`src/rtl/rths_pkg.sv`:
```
// Shared RTHS definitions: record field positions, sort-direction encoding,
// frame-buffer state encoding and the pad-key helper.
package rths_pkg;

    localparam int REC_W   = 16;
    localparam int KEY_MSB = REC_W - 1;
    localparam int KEY_LSB = REC_W / 2;

    // Same meaning as the compare-exchange direction input.
    localparam logic DIR_ASC  = 1'b0;
    localparam logic DIR_DESC = 1'b1;

    typedef enum logic [1:0] {
        BUF_EMPTY   = 2'd0,
        BUF_FILLING = 2'd1,
        BUF_FULL    = 2'd2
    } buf_state_e;

    // Key that sorts to the tail: max key when ascending, zero when descending.
    function automatic logic [31:0] pad_key(input logic dir, input int w);
        if (dir == DIR_DESC) begin
            return 32'h0;
        end
        return 32'hFFFF_FFFF >> (32 - w / 2);
    endfunction

endpackage

```
`src/rtl/rths_frame_loader_if.sv`:
```
// Record-stream input and frame output bundle of the RTHS frame loader.
interface rths_frame_loader_if #(
    parameter int W = 16,
    parameter int N = 8
);
    localparam int CW = $clog2(N) + 1;

    logic           direction;
    logic           in_valid;
    logic           in_ready;
    logic [W-1:0]   in_data;
    logic           in_last;
    logic           out_valid;
    logic           out_ready;
    logic [N*W-1:0] out_data;
    logic [CW-1:0]  out_count;
    logic           out_dir;

    // A transfer happens on a rising clock edge where valid & ready are both 1;
    // valid and its payload hold steady until that edge, ready never waits on valid.
    modport slave (
        input  direction, in_valid, in_data, in_last, out_ready,
        output in_ready, out_valid, out_data, out_count, out_dir
    );

    modport master (
        output direction, in_valid, in_data, in_last, out_ready,
        input  in_ready, out_valid, out_data, out_count, out_dir
    );

endinterface

```
`src/rtl/rths_frame_buf.sv`:
```
// One frame buffer: slot writes, close-with-pad and clear, with an
// EMPTY/FILLING/FULL state machine whose state doubles as the full flag.
module rths_frame_buf
    import rths_pkg::*;
#(
    parameter int W = 16,
    parameter int N = 8
) (
    input  logic                     clk,
    input  logic                     rst,
    input  logic                     wr_en_i,
    input  logic [$clog2(N)-1:0]     wr_idx_i,
    input  logic [W-1:0]             wr_data_i,
    input  logic                     dir_i,
    input  logic                     close_i,
    input  logic                     clr_i,
    output logic [N*W-1:0]           data_o,
    output logic [$clog2(N):0]       count_o,
    output logic                     dir_o,
    output buf_state_e               state_o
);
    localparam int KW = W / 2;
    localparam int CW = $clog2(N) + 1;

    logic [N*W-1:0] data_q;
    logic [CW-1:0]  count_q;
    logic           dir_q;
    buf_state_e     state_q;
    logic           eff_dir;
    logic [KW-1:0]  pad_k;

    // A single-record frame closes in the same cycle its direction is latched.
    assign eff_dir = (wr_idx_i == '0) ? dir_i : dir_q;
    assign pad_k   = KW'(pad_key(eff_dir, W));

    always_ff @(posedge clk or negedge rst) begin
        if (!rst) begin
            data_q  <= '0;
            count_q <= '0;
            dir_q   <= DIR_ASC;
            state_q <= BUF_EMPTY;
        end else if (wr_en_i) begin
            data_q[int'(wr_idx_i)*W +: W] <= wr_data_i;
            if (wr_idx_i == '0) begin
                dir_q <= dir_i;
            end
            if (close_i) begin
                for (int s = 0; s < N; s++) begin
                    if (s > int'(wr_idx_i)) begin
                        data_q[s*W +: W] <= {pad_k, {KW{1'b0}}};
                    end
                end
                count_q <= CW'(wr_idx_i) + CW'(1);
                state_q <= BUF_FULL;
            end else begin
                state_q <= BUF_FILLING;
            end
        end else if (clr_i) begin
            state_q <= BUF_EMPTY;
        end
    end

    assign data_o  = data_q;
    assign count_o = count_q;
    assign dir_o   = dir_q;
    assign state_o = state_q;

endmodule

```
`src/rtl/rths_frame_loader.sv`:
```
// RTHS input stage: packs a serial record stream into N-wide padded frames
// through two ping-pong buffers so filling and draining overlap.
module rths_frame_loader
    import rths_pkg::*;
#(
    parameter int W = 16,
    parameter int N = 8
) (
    input  logic                clk,
    input  logic                rst,
    rths_frame_loader_if.slave  bus
);
    localparam int IW = $clog2(N);
    localparam int CW = $clog2(N) + 1;

    logic           wsel_q;
    logic           rsel_q;
    logic [IW-1:0]  widx_q;

    logic [N*W-1:0] b_data  [2];
    logic [CW-1:0]  b_count [2];
    logic           b_dir   [2];
    buf_state_e     b_state [2];
    logic           b_full  [2];

    logic in_ready;
    logic in_fire;
    logic out_fire;
    logic close;

    assign in_ready = !b_full[wsel_q];
    assign in_fire  = bus.in_valid & in_ready;
    assign out_fire = b_full[rsel_q] & bus.out_ready;
    assign close    = in_fire & (bus.in_last | (widx_q == IW'(N - 1)));

    for (genvar g = 0; g < 2; g++) begin : g_buf
        rths_frame_buf #(.W(W), .N(N)) u_buf (
            .clk       (clk),
            .rst       (rst),
            .wr_en_i   (in_fire && (wsel_q == 1'(g))),
            .wr_idx_i  (widx_q),
            .wr_data_i (bus.in_data),
            .dir_i     (bus.direction),
            .close_i   (close),
            .clr_i     (out_fire && (rsel_q == 1'(g))),
            .data_o    (b_data[g]),
            .count_o   (b_count[g]),
            .dir_o     (b_dir[g]),
            .state_o   (b_state[g])
        );
        assign b_full[g] = (b_state[g] == BUF_FULL);
    end

    // A closing write and a drain always hit different buffers, so both pointers move freely.
    always_ff @(posedge clk or negedge rst) begin
        if (!rst) begin
            wsel_q <= 1'b0;
            rsel_q <= 1'b0;
            widx_q <= '0;
        end else begin
            if (in_fire) begin
                if (close) begin
                    widx_q <= '0;
                    wsel_q <= ~wsel_q;
                end else begin
                    widx_q <= widx_q + IW'(1);
                end
            end
            if (out_fire) begin
                rsel_q <= ~rsel_q;
            end
        end
    end

    assign bus.in_ready  = in_ready;
    assign bus.out_valid = b_full[rsel_q];
    assign bus.out_data  = b_data[rsel_q];
    assign bus.out_count = b_count[rsel_q];
    assign bus.out_dir   = b_dir[rsel_q];

endmodule

```
`src/flat_wrapper.sv`:
```
// flat-port wrapper written by rule: the top's interface ports become plain ports
module rths_frame_loader_flat import rths_pkg::*;
#(
    parameter int W = 16,
    parameter int N = 8
)
  (clk, rst, bus_direction, bus_in_valid, bus_in_data, bus_in_last, bus_out_ready, bus_in_ready, bus_out_valid, bus_out_data, bus_out_count, bus_out_dir);
  rths_frame_loader_if #(.W(W), .N(N)) bus_i ();
  input  logic clk;
  input  logic rst;
  input wire logic [$bits(bus_i.direction)-1:0] bus_direction;
  input wire logic [$bits(bus_i.in_valid)-1:0] bus_in_valid;
  input wire logic [$bits(bus_i.in_data)-1:0] bus_in_data;
  input wire logic [$bits(bus_i.in_last)-1:0] bus_in_last;
  input wire logic [$bits(bus_i.out_ready)-1:0] bus_out_ready;
  output wire logic [$bits(bus_i.in_ready)-1:0] bus_in_ready;
  output wire logic [$bits(bus_i.out_valid)-1:0] bus_out_valid;
  output wire logic [$bits(bus_i.out_data)-1:0] bus_out_data;
  output wire logic [$bits(bus_i.out_count)-1:0] bus_out_count;
  output wire logic [$bits(bus_i.out_dir)-1:0] bus_out_dir;
  assign bus_i.direction = bus_direction;
  assign bus_i.in_valid = bus_in_valid;
  assign bus_i.in_data = bus_in_data;
  assign bus_i.in_last = bus_in_last;
  assign bus_i.out_ready = bus_out_ready;
  assign bus_in_ready = bus_i.in_ready;
  assign bus_out_valid = bus_i.out_valid;
  assign bus_out_data = bus_i.out_data;
  assign bus_out_count = bus_i.out_count;
  assign bus_out_dir = bus_i.out_dir;
  rths_frame_loader #(.W(W), .N(N)) u_core (.clk(clk), .rst(rst), .bus(bus_i));
endmodule
```
`config.mk`:
```
export PLATFORM = asap7
export DESIGN_NAME = rths_frame_loader_flat
export DESIGN_NICKNAME = d
export VERILOG_FILES = /design/src/rtl/rths_pkg.sv /design/src/rtl/rths_frame_loader_if.sv /design/src/rtl/rths_frame_buf.sv /design/src/rtl/rths_frame_loader.sv /design/src/flat_wrapper.sv
export SDC_FILE = /design/constraint.sdc
export NUM_CORES = 1
export LEC_CHECK = 0
export BUFFER_PORTS_ARGS = -buffer_cell BUFx4_ASAP7_75t_R
export CAP_MARGIN = 20
export CORE_MARGIN = 1.5
export CORE_UTILIZATION = 64
export CORNER = TC
export DETAILED_ROUTE_END_ITERATION = 8
export PLACE_DENSITY = 0.87
export SLEW_MARGIN = 20
export SYNTH_ARGS = -nofsm -noshare
export SYNTH_HDL_FRONTEND = slang
export SYNTH_SLANG_ARGS = --single-unit
```
`constraint.sdc`:
```
# times in ps, capacitances in fF
create_clock -name clk -period 790 [get_ports clk]
set_input_delay 79 -clock clk [delete_from_list [all_inputs] [get_ports clk]]
set_output_delay 79 -clock clk [all_outputs]
set_load 1 [all_outputs]
```
==> results of run 1 <==
[Yosys cell counts (3+ instances only)]
cell type	instances
AND4x1	4
NAND2x2	5
OAI21x1	13
AOI22x1	32
AO21x1	41
AND3x1	10
AO32x1	83
AND2x4	3
AND2x2	49
NOR2x1	40
DFFASRHQNx1	275
AND3x2	4
OA211x2	6
BUFx4f	3
INVx1	208
AND4x2	4
OA21x2	107
AO22x2	8
AOI21x1	42
AO221x1	80
BUFx6f	6
OR3x1	3
BUFx2	85
NAND2x1	120
BUFx3	11
OR2x2	3
AO22x1	24
[tightest hold or removal path, cell delays in order]
cell   delay (ps)
BUFx2          13
BUFx2          16
BUFx8          31
[per-layer routing]
metal / track usage / part of all wire / vias to the layer above
M1: - / - / 4870
M2: 0.2921 / 0.28 / 7672
M3: 0.2547 / 0.50 / 1485
M4: 0.03421 / 0.18 / 171
M5: 0.02200 / 0.031 / 0
M6: 0 / 0 / 0
M7: 0 / 0 / -
[state kept, by name (all words and copies together) (netlist names)]
signal,flops
u_core.g_buf.u_buf.state_o,4
u_core.g_buf.u_buf.data_o,256
u_core.wsel_q,1
u_core.widx_q,3
u_core.rsel_q,1
u_core.g_buf.u_buf.count_o,8
u_core.g_buf.u_buf.dir_o,2
[layout make-up]
| type | instances | area, µm² | area share |
|---|---|---|---|
| tap | 128 | 3.732 | 0.01623 |
| multi-input combinational | 688 | 75.32 | 0.3274 |
| tie | 275 | 12.03 | 0.05229 |
| inverter | 209 | 9.171 | 0.03987 |
| clock buffer | 54 | 7.829 | 0.03403 |
| sequential | 275 | 104.2 | 0.4532 |
| timing repair buffer | 166 | 17.71 | 0.07701 |
[what timing repair did]
action | CTS | global route
setup buffers | 0 | 0
hold endpoints to repair | 13 | 34
resized for setup | 0 | 0
hold buffers | 1 | 1
[placed cells by master (no fill, tap or decap), types with 10 or more instances in the layout]
| cell type | instances |
|---|---|
| AO21x1 | 41 |
| OAI21x1 | 13 |
| NOR2x1 | 40 |
| TIEHIx1 | 275 |
| DFFASRHQNx1 | 275 |
| BUFx8 | 37 |
| OA21x2 | 107 |
| BUFx4 | 158 |
| INVx1 | 207 |
| AO22x1 | 24 |
| AO221x1 | 80 |
| AND2x2 | 49 |
| AND3x1 | 10 |
| AOI21x1 | 42 |
| NAND2x1 | 120 |
| BUFx2 | 16 |
| AO32x1 | 83 |
| AOI22x1 | 32 |
[power by group]
group          total, mW  leakage (nW)  switching (mW)  internal (mW)
Combinational       1.03          92.1           0.475          0.553
Clock              0.321          10.2           0.140          0.182
Sequential         0.704          44.4           0.119          0.585
[final timing paths]
path                                                                  to  slack [ps]  depth (start not counted)
setup / recovery                                        bus_out_data[80]         254                          4
hold / removal             u_core.g_buf[1].u_buf.data_o[118]$_DFFE_PN0P_           9                          3
setup reg to reg           u_core.g_buf[0].u_buf.data_o[116]$_DFFE_PN0P_         294                          4
hold reg to reg            u_core.g_buf[0].u_buf.data_o[127]$_DFFE_PN0P_          56                          1
max in group asynchronous   u_core.g_buf[1].u_buf.data_o[38]$_DFFE_PN0P_         573                          5
min in group clk                               u_core.rsel_q$_DFFE_PN0P_           9                          3
[cells by family after synthesis]
logic type | share of synthesized area
AO/OA/AOI/OAI | 0.2659
XOR/XNOR | 0.0008135
buffers and inverters | 0.08897
flip-flops | 0.5288
other | 0.0002219
AND/OR/NAND/NOR | 0.1153
==> results by group, run 1 <==
Power
  – Leak: 146.7 nW
  – PwrDens: 8925 nW/µm²
  – VDD IR max: 2.485 mV
  – Overall power: 2.053 mW

Synth
  – Top cells by area, synth: DFFASRHQNx1, AO221x1, OA21x2
  – Syn_area_per_cell: 0.1543 µm²
  – Synthesized instance count: 1278
  – YS warnings: 1
  – Area leader, netlist: DFFASRHQNx1
  – Post-synth ARST share: 1.000
  – Synth Cell Area: 197.2 µm²
  – Main synth FF type: DFFASRHQNx1
  – Seq cells post-synth: 275
  – Seq/Total Area, Yosys: 0.5288
  – Synth top area share: 0.5288
  – Post-synth cell types: 36

Setup path
  – Crit Path Class: register to primary output
  – Worst setup SP type: register
  – Crit path capture type: primary output
  – Required time of the critical path: 711 ps
  – Max incr delay on CP: 124 ps
  – Crit path launch: u_core.rsel_q$_DFFE_PN0P_
  – WP buf/inv: 2
  – CP Cell Sequence: BUFx3 -> NAND2x1 -> OA21x2 -> BUFx4
  – Worst path arrival time: 457 ps
  – Worst r2r src: u_core.widx_q[0]$_DFFE_PN0P_
  – Top delay family on crit path: buffers and inverters
  – Worst Path Max Fanout: 68
  – CP max-delay cell: DFFASRHQNx1

Drt
  – Drt via density: 7.910
  – M3 wire length: 2224 µm
  – DRT iter0 DRCs: 546
  – DRT Pass-1 Iters: 5
  – Final WL: 4441 µm
  – DRC errors left: 0
  – DRT antenna net count: 0
  – WL M4: 815 µm
  – M2 Routed Length: 1263 µm
  – Vias: 14200
  – WL/cell: 2.474 µm

Clock network
  – Worst skew pair latency: 103 ps
  – CTS Buffer Depth: 3
  – Htree depth: 1
  – CTS buffer count: 31
  – CTS tree: done
  – Clock Sinks: 275
  – Root Driver: BUFx4
  – CTS clk-pin slew, worst paths: 16 ps

Finish
  – Filler Cells Inserted: 1431
  – Design area: 230.0 µm²
  – Util after Layout: 0.7609
  – Area delta synth->final: 16.68%
  – Final #Nets: 1668
  – Fin cells: 1795
  – ANT cells: 0
  – Fraction of layout cells with a size suffix above 1: 0.2496

Place
  – Dpl cells: 1737
  – Placed inst area: 221.2 µm²
  – Worst slack at placement: 301.2 ps
  – IO Port Bufs: 156
  – GPL Wtd Cong: 0.5550
  – Final HPWL DP: 2900 µm

Die
  – Initial Util: 0.6521
  – Die Ht: 20.55 µm
  – Chip width: 20.55 µm
  – Core area: 302.3 µm²
  – I/O pin total: 157
  – Std-Cell Rows: 64
  – Die Area: 422.3 µm²

Timing
  – Min Hold Slack: 8.566 ps
  – Setup TNS Final: 0 ps
  – Worst setup margin: 254.1 ps
  – Slew margin rel.: 0.2485
  – F_max: 1866 MHz
  – Fin. max-slew vios: 0
  – RSZ-0062 raised after global routing: no
  – Setup Skew: 8.532 ps
  – Final setup viols: 0
  – Hold Fails Final Rpt: 0
  – Crit share post-route: 0.6784
  – Worst Max-Slew Pin Slew: 240.5 ps
  – Fin crit period: 535.9 ps

Outcome
  – Outcome: finished, final reports clean

Global route
  – Largest net degree at the start of global routing: 164
  – Wire length of the first global-routing pass: 6875 µm
  – All-Layer GR Usage: 0.1231
  – Final global-route overflow total: 0
  – Number of global-route vias before repair: 12580

Min path
  – HP Class: primary input to asynchronous set/reset pin

Flow run
  – Maxcap violations: 0
Note: power is estimated with default switching activity, not from simulation.
==> inputs of run 2 (changes only) <==
--- a/config.mk
+++ b/config.mk
@@ -8,10 +8,10 @@
 export BUFFER_PORTS_ARGS = -buffer_cell BUFx4_ASAP7_75t_R
 export CAP_MARGIN = 20
 export CORE_MARGIN = 1.5
-export CORE_UTILIZATION = 64
+export CORE_UTILIZATION = 60
 export CORNER = TC
 export DETAILED_ROUTE_END_ITERATION = 8
-export PLACE_DENSITY = 0.87
+export PLACE_DENSITY = 0.83
 export SLEW_MARGIN = 20
 export SYNTH_ARGS = -nofsm -noshare
 export SYNTH_HDL_FRONTEND = slang
==> constraint.sdc (replaced) <==
# times in ps, capacitances in fF
create_clock -name clk -period 500 [get_ports clk]
set_input_delay 50 -clock clk [delete_from_list [all_inputs] [get_ports clk]]
set_output_delay 50 -clock clk [all_outputs]
set_load 1 [all_outputs]
==> run 2 against run 1 <==
Register-to-register slack worse by 180 ps; clock-buffer cell count up 5; routed wire length increased by 1.8%; first-iteration DRC count rose by 10%; total power increased by 61%; non-clock buffer count up 8; core utilization is 4.0 points lower; setup slack worse by 220 ps; sequential share of layout area decreased by 0.47 points.
==> results by group, run 2 (same netlist as run 1, synthesis figures left out) <==
Global route
  – Wire length of the first global-routing pass: 7011 µm (+2.0%)
  – Final global-route overflow total: 0 (unchanged)
  – Number of global-route vias before repair: 12680 (+0.80%)
  – Largest net degree at the start of global routing: 236 (+44%)
  – All-Layer GR Usage: 0.1196 (-0.003512)

Clock network
  – CTS tree: done
  – CTS buffer count: 34 (+9.7%)
  – Hold Buf Count CTS: 4 (+3)
  – Root Driver: BUFx4
  – CTS Buffer Depth: 3 (unchanged)
  – Resize count post-CTS: 0 (unchanged)
  – Worst skew pair latency: 93 ps (-10 ps)
  – Htree depth: 2 (+1)
  – CTS clk-pin slew, worst paths: 15 ps (about the same)
  – Clock Sinks: 275 (unchanged)
  – Setup Fix Bufs, Post-CTS: 0 (unchanged)

Place
  – IO Port Bufs: 156 (unchanged)
  – Final HPWL DP: 2932 µm (+1.1%)
  – GPL Wtd Cong: 0.5653 (+1.9%)
  – Dpl cells: 1746 (+0.52%)
  – Worst slack at placement: 125.9 ps (-175.3 ps)

Die
  – Chip width: 21.13 µm (+2.8%)
  – I/O pin total: 157 (unchanged)
  – Initial Util: 0.6116 (-0.04052)
  – Die Ht: 21.13 µm (+2.8%)
  – Std-Cell Rows: 66 (+3.1%)
  – Die Area: 446.3 µm² (+5.7%)
  – Core area: 322.4 µm² (+6.6%)

Timing
  – Fin. max-slew vios: 0 (unchanged)
  – Worst Max-Slew Pin Slew: 216.3 ps (-24.19 ps)
  – Setup Skew: 6.140 ps (-2.393 ps)
  – Setup TNS Final: 0 ps (unchanged)
  – Slew margin rel.: 0.3241 (+0.07560)
  – Worst setup margin: 32.71 ps (-221.3 ps)
  – RSZ-0062 raised after global routing: no
  – Crit share post-route: 0.9346
  – Final setup viols: 0 (unchanged)
  – Fin crit period: 467.3 ps
  – Hold Fails Final Rpt: 0 (unchanged)
  – F_max: 2140 MHz

Drt
  – DRT Pass-1 Iters: 4 (-1)
  – DRT antenna net count: 0 (unchanged)
  – WL M4: 694 µm (-15%)
  – Final WL: 4522 µm (+1.8%)
  – WL/cell: 2.493 µm (+0.76%)
  – M3 wire length: 2297 µm (+3.3%)
  – DRT iter0 DRCs: 601 (+10%)
  – Drt via density: 7.847 (-0.79%)
  – DRC errors left: 0 (unchanged)
  – M2 Routed Length: 1387 µm (+9.8%)
  – Vias: 14240 (+0.26%)

Setup path
  – CP Cell Sequence: BUFx24 -> BUFx24 -> NAND2x1 -> OA21x2 -> BUFx4
  – Worst path arrival time: 417 ps (-40 ps)
  – Worst Path Max Fanout: 126 (+85%)
  – Crit path capture type: primary output
  – Crit path top cell by count: BUFx24
  – Crit Path Class: register to primary output
  – Required time of the critical path: 450 ps (-261 ps)
  – Max incr delay on CP: 74 ps (-50 ps)
  – CP max-delay cell: DFFASRHQNx1
  – Worst setup SP type: register

Power
  – PwrDens: 14240 nW/µm² (+59%)
  – Gate power share: 0.499 (-0.002)
  – Leak: 150.2 nW (+2.4%)
  – Cell internal pwr: 2.141 mW (+62%)
  – Power share of the clock group: 0.170 (+0.013)
  – Switching Share: 0.3530 (-0.004172)
  – VDD IR max: 5.585 mV (+120%)
  – Part of the power in registers: 0.331 (-0.012)
  – Sw Pwr: 1.168 mW (+59%)

Outcome
  – Outcome: finished, final reports clean

Finish
  – ANT cells: 0 (unchanged)
  – Filler Cells Inserted: 1600 (+12%)
  – Max reg flops: 256 (unchanged)
  – Most frequent cells in the layout: DFFASRHQNx1, TIEHIx1, INVx1
  – Final #Nets: 1679 (+0.66%)
  – Fraction of layout cells with a size suffix above 1: 0.2562 (+0.006692)
  – Area delta synth->final: 17.90%
  – Fin cells: 1814 (+1.1%)

Min path
  – HP Class: primary input to register

Flow run
  – Maxcap violations: 0 (unchanged)
-- run 2: area by class of cell --
| class | instances | area, µm² | area share |
|---|---|---|---|
| clock buffers | 59 | 8.967 | 0.03857 |
| clock inverters | 2 | 0.1458 | 0.0006272 |
| inverters | 209 | 9.171 | 0.03945 |
| multi-input cells | 688 | 75.32 | 0.3240 |
| flip-flops and latches | 275 | 104.2 | 0.4485 |
| well taps | 132 | 3.849 | 0.01656 |
| tie cells | 275 | 12.03 | 0.05175 |
| repair buffers | 174 | 18.72 | 0.08054 |
-- run 2: through the flow --
stage	hold WS, ps	power (mW)	cell area (µm²)	utilization
final	4.833	3.309	232.4	0.7211
after global routing	0.5884	3.429	232.4	0.7211
after detailed placement	56.06	2.748	222.1	0.6890
after floorplan	28.84	2.230	209.1	-
after global placement	55.75	2.727	222.1	0.6890
after CTS	2.693	3.307	231.5	0.7181
-- run 2: final timing paths --
path                                                               from                                            end  slack, ps  cells after the start
max                                           u_core.rsel_q$_DFFE_PN0P_                               bus_out_data[91]         33                      5
min                                                      bus_in_data[4]   u_core.g_buf[1].u_buf.data_o[84]$_DFFE_PN0P_          5                      2
max reg2reg                                   u_core.wsel_q$_DFFE_PN0P_   u_core.g_buf[0].u_buf.data_o[42]$_DFFE_PN0P_        118                      4
min reg2reg                u_core.g_buf[0].u_buf.data_o[25]$_DFFE_PN0P_   u_core.g_buf[0].u_buf.data_o[25]$_DFFE_PN0P_         55                      1
max in group asynchronous                                           rst  u_core.g_buf[0].u_buf.data_o[104]$_DFFE_PN0P_        282                      6
min in group asynchronous                                           rst  u_core.g_buf[0].u_buf.data_o[116]$_DFFE_PN0P_          8                      4
-- run 2: layer usage --
| metal | global-route usage | up-vias | share of wire |
|---|---|---|---|
| M5 | 0.02424 | 6 | 0.030 |
| M6 | 0 | 2 | 0.0011 |
| M1 | - | 4896 | - |
| M7 | 0.0005005 | - | 0 |
| M4 | 0.03037 | 167 | 0.15 |
| M3 | 0.2491 | 1333 | 0.51 |
| M2 | 0.2809 | 7831 | 0.31 |
-- run 2: critical path: cells and delay by family, from the launching register on --
kind | cells | cell delay (ps)
AOI/OAI and AO/OA | 1 | 27
buffers and inverters | 3 | 124
DFF | 1 | 74
and+or+nand+nor | 1 | 41
-- run 2: power by group through the flow --
| stage | Clock [mW] | Sequential [mW] | Combinational, mW |
|---|---|---|---|
| after floorplan | 0 | 1.08 | 1.15 |
| after global placement | 0 | 1.10 | 1.63 |
| after detailed placement | 0 | 1.11 | 1.64 |
| after CTS | 0.563 | 1.09 | 1.65 |
| after global routing | 0.585 | 1.11 | 1.74 |
| final | 0.563 | 1.09 | 1.65 |
